**config.mk**
```make
export PLATFORM = asap7
export DESIGN_NAME = gravity_timer
export DESIGN_NICKNAME = d
export VERILOG_FILES = /design/src/rtl/gravity_timer.sv
export SDC_FILE = /design/constraint.sdc
export NUM_CORES = 1
export LEC_CHECK = 0
export BUFFER_PORTS_ARGS = -buffer_cell BUFx2_ASAP7_75t_R
export CAP_MARGIN = 10
export CORE_MARGIN = 2
export CORE_UTILIZATION = 40
export CORNER = WC
export CTS_BUF_LIST = BUFx4_ASAP7_75t_R BUFx8_ASAP7_75t_R BUFx16f_ASAP7_75t_R
export DETAILED_ROUTE_END_ITERATION = 8
export GPL_TIMING_DRIVEN = 0
export SLEW_MARGIN = 20
export SYNTH_ARGS = -nofsm -noshare
export SYNTH_HDL_FRONTEND = slang
export SYNTH_SLANG_ARGS = --single-unit
export TNS_END_PERCENT = 100
```
**constraint.sdc**
```tcl
# times in ps, capacitances in fF
create_clock -name CLK_50M -period 1010 [get_ports CLK_50M]
set_clock_uncertainty 20 [all_clocks]
set_input_delay 202 -clock CLK_50M [delete_from_list [all_inputs] [get_ports CLK_50M]]
set_output_delay 202 -clock CLK_50M [all_outputs]
set_load 5 [all_outputs]
```
**src/rtl/gravity_timer.sv**
```systemverilog
// gravity_timer
// Turns the divided game tick into gravity for the falling piece. Rising
// edges of tick_in are counted at a level-dependent rate. Each terminal
// count raises a one-row drop request that is held until drop_ack. A landed
// acknowledge starts a lock-delay countdown, which ends in a single
// lock_pulse per piece.
//
// Optional feature: define GRAVITY_SOFTDROP_EN to let soft_drop force a
// one-tick drop period. Without it, soft_drop is accepted but ignored.
//
// state | meaning
// IDLE  | no piece in play, counter held at zero
// FALL  | counting tick events toward the next drop
// REQ   | drop request raised, waiting for drop_ack
// LOCK  | piece has landed, counting the lock delay
// DONE  | lock pulse issued, waiting for piece_active to fall

module gravity_timer #(
    parameter int LEVEL_W     = 4,
    parameter int CNT_W       = 5,
    parameter int BASE_PERIOD = 8,
    parameter int MIN_PERIOD  = 1,
    parameter int LOCK_TICKS  = 4
) (
    input  logic               CLK_50M,
    input  logic               rst,
    input  logic               tick_in,
    input  logic [LEVEL_W-1:0] level,
    input  logic               soft_drop,
    input  logic               piece_active,
    input  logic               drop_ack,
    input  logic               landed,
    output logic               drop_req,
    output logic               lock_pulse,
    output logic [2:0]         state_dbg
);

    localparam int PW = CNT_W + 1;
    localparam logic [31:0] CLAMP_LVL = 32'(BASE_PERIOD - MIN_PERIOD);

    typedef enum logic [2:0] {
        IDLE = 3'd0,
        FALL = 3'd1,
        REQ  = 3'd2,
        LOCK = 3'd3,
        DONE = 3'd4
    } state_t;

    state_t           state;
    state_t           state_nxt;
    logic [CNT_W-1:0] cnt;
    logic [CNT_W-1:0] cnt_nxt;
    logic             tick_q;
    logic             tick_evt;
    logic             lock_q;
    logic             lock_nxt;
    logic [PW-1:0]    period;
    logic [PW-1:0]    cnt_inc;
    logic [31:0]      level_w;

    assign tick_evt = tick_in & ~tick_q;
    assign cnt_inc  = {1'b0, cnt} + PW'(1);
    assign level_w  = 32'(level);

`ifndef GRAVITY_SOFTDROP_EN
    logic unused_soft_drop;
    assign unused_soft_drop = soft_drop;
`endif

    // Drop period from level, clamped at the floor; comparison is done wide so nothing wraps
    always_comb begin
        if (level_w >= CLAMP_LVL)
            period = PW'(MIN_PERIOD);
        else
            period = PW'(32'(BASE_PERIOD) - level_w);
`ifdef GRAVITY_SOFTDROP_EN
        if (soft_drop)
            period = PW'(1);
`endif
    end

    // State, counter, tick edge history and lock flag registers
    always_ff @(posedge CLK_50M) begin
        if (rst) begin
            state  <= IDLE;
            cnt    <= '0;
            tick_q <= 1'b0;
            lock_q <= 1'b0;
        end else begin
            state  <= state_nxt;
            cnt    <= cnt_nxt;
            tick_q <= tick_in;
            lock_q <= lock_nxt;
        end
    end

    // Next-state and counter update; losing the piece overrides everything but reset
    always_comb begin
        state_nxt = state;
        cnt_nxt   = cnt;
        lock_nxt  = 1'b0;
        case (state)
            IDLE: begin
                cnt_nxt = '0;
                if (piece_active)
                    state_nxt = FALL;
            end
            FALL: begin
                if (!piece_active) begin
                    state_nxt = IDLE;
                    cnt_nxt   = '0;
                end else if (tick_evt) begin
                    // >= so that a shorter period from a level change applies at once
                    if (cnt_inc >= period) begin
                        state_nxt = REQ;
                        cnt_nxt   = '0;
                    end else begin
                        cnt_nxt = cnt_inc[CNT_W-1:0];
                    end
                end
            end
            REQ: begin
                if (!piece_active) begin
                    state_nxt = IDLE;
                    cnt_nxt   = '0;
                end else if (drop_ack) begin
                    state_nxt = landed ? LOCK : FALL;
                    cnt_nxt   = '0;
                end
            end
            LOCK: begin
                if (!piece_active) begin
                    state_nxt = IDLE;
                    cnt_nxt   = '0;
                end else if (tick_evt) begin
                    if (cnt_inc == PW'(LOCK_TICKS)) begin
                        state_nxt = DONE;
                        cnt_nxt   = '0;
                        lock_nxt  = 1'b1;
                    end else begin
                        cnt_nxt = cnt_inc[CNT_W-1:0];
                    end
                end
            end
            DONE: begin
                cnt_nxt = '0;
                if (!piece_active)
                    state_nxt = IDLE;
            end
            default: begin
                state_nxt = IDLE;
                cnt_nxt   = '0;
            end
        endcase
    end

    // Outputs decoded from registered state and the registered lock flag
    always_comb begin
        drop_req   = (state == REQ);
        lock_pulse = lock_q;
        state_dbg  = state;
    end

endmodule

```
==> results of run 1 <==
-- power by group through the flow --
stage	combinational (W)	sequential [W]	clock, W
floorplan	0.0000142	0.0000129	0
CTS	0.0000174	0.0000128	0.00000740
global route	0.0000183	0.0000130	0.00000784
detailed placement	0.0000173	0.0000132	0
finish	0.0000173	0.0000128	0.00000727
global placement	0.0000174	0.0000132	0
-- final cells by class --
cell class,instances,area (µm²)
clock buffers,3,0.3062
well taps,36,1.050
fillers,145,11.58
multi-input cells,59,6.226
flip-flops and latches,10,2.916
inverters,13,0.5978
repair buffers,13,0.9477
plain buffers,6,0.5249
-- critical path, stage by stage (launching register included) --
cell      delay, ps
DFFHQNx1        107
INVx2            34
AND3x1           50
BUFx2            48
-- worst paths after layout --
kind / from / to / slack [ps]
worst max-delay path: state_dbg[1] / drop_req / 481
worst min-delay path: tick_q / lock_pulse / 75
worst min register to register: tick_q / lock_pulse / 75
worst max register to register: cnt[1] / state_dbg[1] / 523
-- cell families after synthesis --
logic type | synth area share, %
compound gates | 25.57
buf+inv | 10.94
flops | 28.41
simple gates | 35.09
-- flip-flops by register name, summed over array words and instances (netlist names) --
| name | count |
|---|---|
| cnt | 5 |
| state_dbg | 3 |
| lock_pulse | 1 |
| tick_q | 1 |
-- per-stage QoR --
stage	total power, W	utilization (%)
6_report	0.00003744	52.05
5_1_grt	0.00003909	52.05
4_1_cts	0.00003764	52.05
3_5_place_dp	0.00003049	50.79
3_3_place_gp	0.00003062	50.79
2_1_floorplan	0.00002714	-
-- cell usage after synthesis, drive strengths merged --
library cell / instances / area share (%)
INV: 13 / 5.8
DFFHQN: 10 / 28
BUF: 6 / 5.1
OR3: 6 / 5.1
AND3: 5 / 4.3
AND4: 5 / 5.0
NAND2: 5 / 4.3
AO21: 4 / 3.4
OA211: 4 / 4.5
OA21: 4 / 4.0
AND2: 3 / 2.6
AO32: 3 / 3.4
OAI21: 3 / 3.4
OR2: 3 / 2.6
OR4: 3 / 3.0
AND5: 2 / 2.3
NOR2: 2 / 2.3
OR5: 2 / 2.3
AOI211: 1 / 1.7
AOI21: 1 / 1.1
NOR3: 1 / 1.6
OA221: 1 / 2.3
OA222: 1 / 1.7
-- layer usage --
layer	GRT usage, %	wire, µm	vias to the layer above
M6	0	0	0
M7	0	0	-
M4	2.599	31	11
M2	7.583	82	454
M1	-	-	355
M3	6.086	96	64
M5	1.446	7	0
-- placed cells by master, fill, tap and decap left out, types with 2 or more instances in the layout --
| cell type | netlist | final |
|---|---|---|
| OR2x2 | 3 | 3 |
| INVx1 | 11 | 11 |
| DFFHQNx1 | 10 | 10 |
| AND2x2 | 3 | 3 |
| AO32x1 | 3 | 3 |
| OR5x1 | 2 | 2 |
| AO21x1 | 4 | 4 |
| OR4x1 | 3 | 3 |
| INVx2 | 2 | 2 |
| AND3x1 | 5 | 5 |
| OR3x1 | 6 | 6 |
| OA21x2 | 4 | 4 |
| AND4x1 | 5 | 5 |
| BUFx2 | 4 | 17 |
| OA211x2 | 4 | 4 |
| AND5x1 | 2 | 2 |
| BUFx4 | 0 | 3 |
| NAND2x1 | 5 | 5 |
| OAI21x1 | 3 | 3 |
==> out/qor.csv, run 1 <==
metric,value,unit
htreeDepth,1,
seq_power_share,34.3,%
maxCapViolCount,0,
hold_viol,0,
outcome,"finished, final reports clean",
critPathMaxFanout,6,
die_w,9.065,µm
stdcell_area,12.57,µm²
cts_root_buffer,BUFx4,
cp-start-kind,register,
clk_pin_slew_worst_paths,22,ps
rsz0062_at_grt,no,
dpl_cell_area,12.26,µm²
cts_setup_buffers,0,
slew_viol_final,0,
grt_pass1_vias,803,
io_buffers,13,
numCtsBuffers,3,
row_count,18,
grt_max_degree,11,
period_needed,529.1,ps
yosysWarnings,1,
p_sw_share,37.03,%
path_class,register to primary output,
clk_path_buf_depth,2,
cp.arrival,307,ps
vias,884,
fp.dieArea,82.17,µm²
synth.net_count,99,
setup_viol,0,
via_per_inst,6.314,
crit_path_end_kind,primary output,
hpwl,172,µm
track_usage,3.584,%
setup-tns-final,0,ps
required,788,ps
synth_seq_cells,10,
setup_slack,480.9,ps
nets,117,
clk_latency,67,ps
cts_tree,done,
fmaxAchievable,1.890,GHz
num_antenna_cells,0,
num_io_pins,16,
p_leak,155.8,nW
synth.distinct_cells,27,
drc,0,
first_pass_iters,3,
overflow,0,
seq_area_frac_synth,28.41,%
layout-drive-gt1-share,39.42,%
internal_power,0.00002342,W
ant_nets,0,
layout_worst_path_cycle_share,52.39,%
p_per_area,2979,mW/mm²
wl_per_cell,1.557,µm
ir_drop,927.3,µV
min_path_cells,1,
fin_cells,140,
holdWs,75.04,ps
die_y,9.065,µm
place_inst,137,
grt_pass1_wl,369,µm
drtIter0Drc,34,
synthCells,88,
hold_class,register to register,
area_growth,22.45,%
core_area,24.14,µm²
r2r_cells,7,
avgSynthCellArea,0.1166,µm²
hold_buffers,0,
cts_resized,0,
combPwrFrac,46.3,%
worst_slew_pin_slew,90.32,ps
p_switching,0.00001386,W
wl,218,µm
start_util,42.51,%
place_congestion,0.5455,
power_frac_clock,19.4,%
relSlewSlack,71.77,%
pre_cts_ws,429.7,ps
syn-cell-area,10.26,µm²
cts_sinks,10,
(Power assumes the default switching activity.)
==> run 2: changes to the inputs <==
Clock period 1010 ps to 440 ps, I/O delays scaled along.
==> out/qor.csv, run 2 (synthesis gave the netlist of run 1 again) <==
metric,value,unit
die_w,9.065,µm
outcome,"finished, final reports clean",
track_usage,3.645,%
slew_viol_final,0,
clk_latency,67,ps
cp-start-kind,register,
num_antenna_cells,0,
fmaxAchievable,2.328,GHz
stdcell_area,13.44,µm²
num_io_pins,16,
hpwl,169,µm
clk_path_buf_depth,2,
crit_chain,BUFx3 > OR4x1 > OA221x2 > AOI211x1 > AND4x1 > OR3x1,
area_growth,30.97,%
maxCapViolCount,0,
overflow,0,
first_pass_iters,2,
ir_drop,2868,µV
row_count,18,
nets,126,
clk_pin_slew_worst_paths,22,ps
cpMaxStageDelayCell,DFFHQNx1,
start_util,42.51,%
htreeDepth,1,
via_per_inst,5.960,
pre_cts_ws,-24.54,ps
vias,888,
cp.arrival,460,ps
layout-drive-gt1-share,46.90,%
hold_viol,0,
setup_viol,0,
n_fill_cell,144,
wl_per_cell,1.544,µm
drtIter0Drc,33,
rsz0062_at_grt,yes,
dpl_cell_area,12.42,µm²
required,470,ps
top_register,cnt,
p_leak,174.9,nW
crit_path_end_kind,register,
drc,0,
setup_slack,10.44,ps
p_per_area,6707,mW/mm²
period_needed,429.6,ps
cts_tree,done,
grt_pass1_vias,861,
cts_sinks,10,
fp.dieArea,82.17,µm²
cts_root_buffer,BUFx4,
wl,230,µm
final_cell_mix,"BUFx2, INVx1, DFFHQNx1, OR3x1",
hold_class,input port to register,
ant_nets,0,
critPathMaxFanout,4,
grt_pass1_wl,380,µm
io_buffers,13,
die_y,9.065,µm
critical_path.top_delay_family,simple AND/OR/NAND/NOR gates,
critPathBufInv,1,
grt_max_degree,11,
slowest_delay,103,ps
worst_slew_pin_slew,92.76,ps
numCtsBuffers,3,
relSlewSlack,71.01,%
layout_worst_path_cycle_share,97.63,%
path_class,register to register,
final_common_cell,BUFx2,
core_area,24.14,µm²
place_congestion,0.4903,
largest_register_ffs,5,
-- run 2: path summary, 6_finish.rpt --
path,start,endpoint,slack (ps),cells after the start
worst min register to register,tick_q,lock_pulse,75,1
worst max-delay path,state_dbg[1],cnt[1],10,6
worst max register to register,state_dbg[1],cnt[1],10,6
worst min-delay path,rst,cnt[4],18,2
-- run 2: cell type report --
cell class              count  area, µm²  share of cell area (%)
plain buffers               5     0.4520                   3.362
clock buffers               3     0.3062                   2.278
inverters                  13     0.6269                   4.664
multi-input cells          59      6.357                   47.29
flip-flops and latches     10      2.916                   21.69
well taps                  36      1.050                   7.809
repair buffers             23      1.735                   12.91
-- run 2: repair_timing --
| item | CTS | global route |
|---|---|---|
| pin swaps | 1 | 8 |
| gates resized for setup | 0 | 4 |
| cloned | 0 | 0 |
| endpoints found under the hold margin | 0 | 0 |
| setup buffers | 5 | 5 |
| setup endpoints to repair | 4 | 5 |
| hold buffers | 0 | 0 |
-- run 2: per-stage QoR --
| stage | hold slack (ps) | power [W] | instances | TNS [ps] | util (%) |
|---|---|---|---|---|---|
| 5_1_grt | 19.09 | 0.00009340 | 149 | -1.329 | 55.68 |
| 4_1_cts | 19.30 | 0.00008975 | 145 | 0 | 54.23 |
| 3_5_place_dp | 74.37 | 0.00007192 | 137 | -89.03 | 51.45 |
| 3_3_place_gp | 75.33 | 0.00007205 | 137 | -87.42 | 51.45 |
| 2_1_floorplan | 59.32 | 0.00006428 | 88 | -1.633 | - |
| 6_report | 18.49 | 0.00009017 | 149 | 0 | 55.68 |
-- run 2: per-layer routing --
layer / wire [µm] / vias up / GRT usage, %
M7: 0 / - / 0
M6: 0 / 0 / 0
M1: - / 373 / -
M4: 25 / 10 / 2.701
M2: 82 / 465 / 7.092
M5: 10 / 0 / 0.9814
M3: 111 / 40 / 7.049
-- run 2: report_power, final --
part	leakage, nW	switching, W	internal, W	total (W)
Sequential	26.0	0.00000379	0.0000256	0.0000294
Combinational	144	0.0000227	0.0000218	0.0000447
Clock	4.95	0.00000657	0.00000955	0.0000161
Total	175	0.0000330	0.0000569	0.0000902
-- run 2: worst reg2reg max path: stages, from the launching register on --
cell      delay [ps]
DFFHQNx1         103
BUFx3             44
OR4x1             64
OA221x2           63
AOI211x1          41
AND4x1            54
OR3x1             25
==> run 3: changes to the inputs <==
Settings changed: BUFFER_PORTS_ARGS -buffer_cell BUFx2_ASAP7_75t_R to -buffer_cell BUFx4_ASAP7_75t_R, CORE_UTILIZATION 40 to 30, RECOVER_POWER from default to 25.
==> out/qor.csv, run 3 (synthesis gave the netlist of run 1 again) <==
metric,value,unit
outcome,"finished, final reports clean",
hold_viol,0,
die_y,9.849,µm
largest_register_ffs,5,
holdWs,23.44,ps
r2r-start,state_dbg[1],
critPathMaxFanout,4,
maxCapViolCount,0,
cpMaxStageDelayCell,DFFHQNx1,
slew_viol_final,0,
path_common_cell,OR3x1,
grt_max_degree,11,
min_path_cells,2,
setup_slack,2.829,ps
cts_sinks,10,
relSlewSlack,70.15,%
first_pass_iters,2,
period_needed,437.2,ps
final_cell_mix,"BUFx4, INVx1, DFFHQNx1, BUFx2, OR3x1",
numCtsBuffers,3,
crit_path_end_kind,register,
combPwrFrac,51.5,%
slowest_delay,105,ps
die_w,9.849,µm
core_area,32.76,µm²
ant_nets,0,
vias,899,
path_class,register to register,
min_from,rst,
reg2reg_slack,3,ps
grt_pass1_wl,367,µm
io_buffers,13,
wl_m2,94,µm
cts_root_buffer,BUFx4,
r2r-end,cnt[1],
via_per_inst,5.876,
cp.arrival,467,ps
area_growth,35.23,%
rsz0062_at_grt,yes,
wl_m3,104,µm
power_frac_clock,17.2,%
cp-start-kind,register,
worst_slew_pin_slew,95.53,ps
setup_viol,0,
multi_input_area,6.342,µm²
critPathBufInv,0,
required,470,ps
hold_buffers,0,
regArea,2.916,µm²
power,0.00009463,W
top_register,cnt,
fmaxAchievable,2.287,GHz
clk_latency,67,ps
wl,231,µm
htreeDepth,1,
start_util,31.33,%
seq_power_share,31.3,%
fp.dieArea,97.00,µm²
cts_tree,done,
wl_per_cell,1.510,µm
crit_chain,NAND2x1 > OR3x1 > OR5x1 > AOI211x1 > AND4x1 > OR3x1,
r2r_cells,6,
p_per_area,6818,mW/mm²
nets,124,
row_count,21,
clk_pin_slew_worst_paths,22,ps
ir_drop,2679,µV
p_sw_share,35.66,%
pre_cts_ws,-26.68,ps
num_io_pins,16,
num_antenna_cells,0,
hold_class,input port to register,
track_usage,2.897,%
grt_pass1_vias,821,
p_switching,0.00003374,W
layout-drive-gt1-share,45.05,%
internal_power,0.00006071,W
layout_worst_path_cycle_share,99.36,%
m4_length,26,µm
final_common_cell,BUFx4,
place_congestion,0.4883,
p_leak,185.1,nW
critical_path.top_delay_family,simple AND/OR/NAND/NOR gates,
n_fill_cell,176,
drc,0,
drtIter0Drc,27,
place_inst,143,
worstHoldEndpoint,cnt[4],
fin_cells,153,
overflow,0,
clk_path_buf_depth,2,
hpwl,180.9,µm
-- run 3: changes by cell type in the layout (fill, tap and decap cells not counted) --
cell,previous run,this run
BUFx2,22,8
AND4x1,4,5
AND4x2,1,0
BUFx4,3,16
BUFx3,5,3
BUFx6f,1,2
-- run 3: what timing repair did --
item                                    4_1_cts  5_1_grt
endpoints found under the setup margin        4        1
setup buffers                                 5        3
pin swaps                                     2        6
resized for setup                             0        2
-- run 3: per-layer routing --
metal / vias to the layer above / part of all wire, % / global-route usage (%)
M1: 369 / - / -
M2: 472 / 41 / 6.381
M3: 53 / 45 / 4.899
M4: 5 / 11 / 2.063
M5: 0 / 2.6 / 0.9652
M6: 0 / 0 / 0
M7: - / 0 / 0
-- run 3: how the worst max path moves through the flow --
stage / from / end / cells past startpoint
2_1_floorplan: cnt[0] / state_dbg[1] / 7
3_3_place_gp: cnt[0] / state_dbg[1] / 7
3_5_place_dp: cnt[0] / state_dbg[1] / 7
4_1_cts: state_dbg[1] / state_dbg[1] / 7
5_1_grt: state_dbg[1] / cnt[1] / 6
6_report: state_dbg[1] / cnt[1] / 6
-- run 3: final cells by class --
| class | instances | area share [%] |
|---|---|---|
| Timing Repair Buffer | 21 | 14.50 |
| Buffer | 5 | 3.256 |
| Inverter | 13 | 4.517 |
| Clock buffer | 3 | 2.206 |
| Sequential cell | 10 | 21.01 |
| Multi-Input combinational cell | 59 | 45.69 |
| Tap cell | 42 | 8.824 |
-- run 3: power by group through the flow --
stage / combinational, W / clock [W] / sequential (W)
2_1_floorplan: 0.0000341 / 0 / 0.0000302
3_3_place_gp: 0.0000439 / 0 / 0.0000308
3_5_place_dp: 0.0000437 / 0 / 0.0000308
4_1_cts: 0.0000454 / 0.0000164 / 0.0000297
5_1_grt: 0.0000508 / 0.0000172 / 0.0000298
6_report: 0.0000487 / 0.0000163 / 0.0000296
-- run 3: through the flow --
stage                     instance area [µm²]  setup TNS [ps]  utilization (%)
final                                   13.88               0            42.37
after global routing                    13.88          -5.718            42.37
after CTS                               13.65               0            41.66
after detailed placement                12.98          -95.69            39.61
after global placement                  12.98          -83.15            39.61
after floorplan                         10.42          -1.633                -
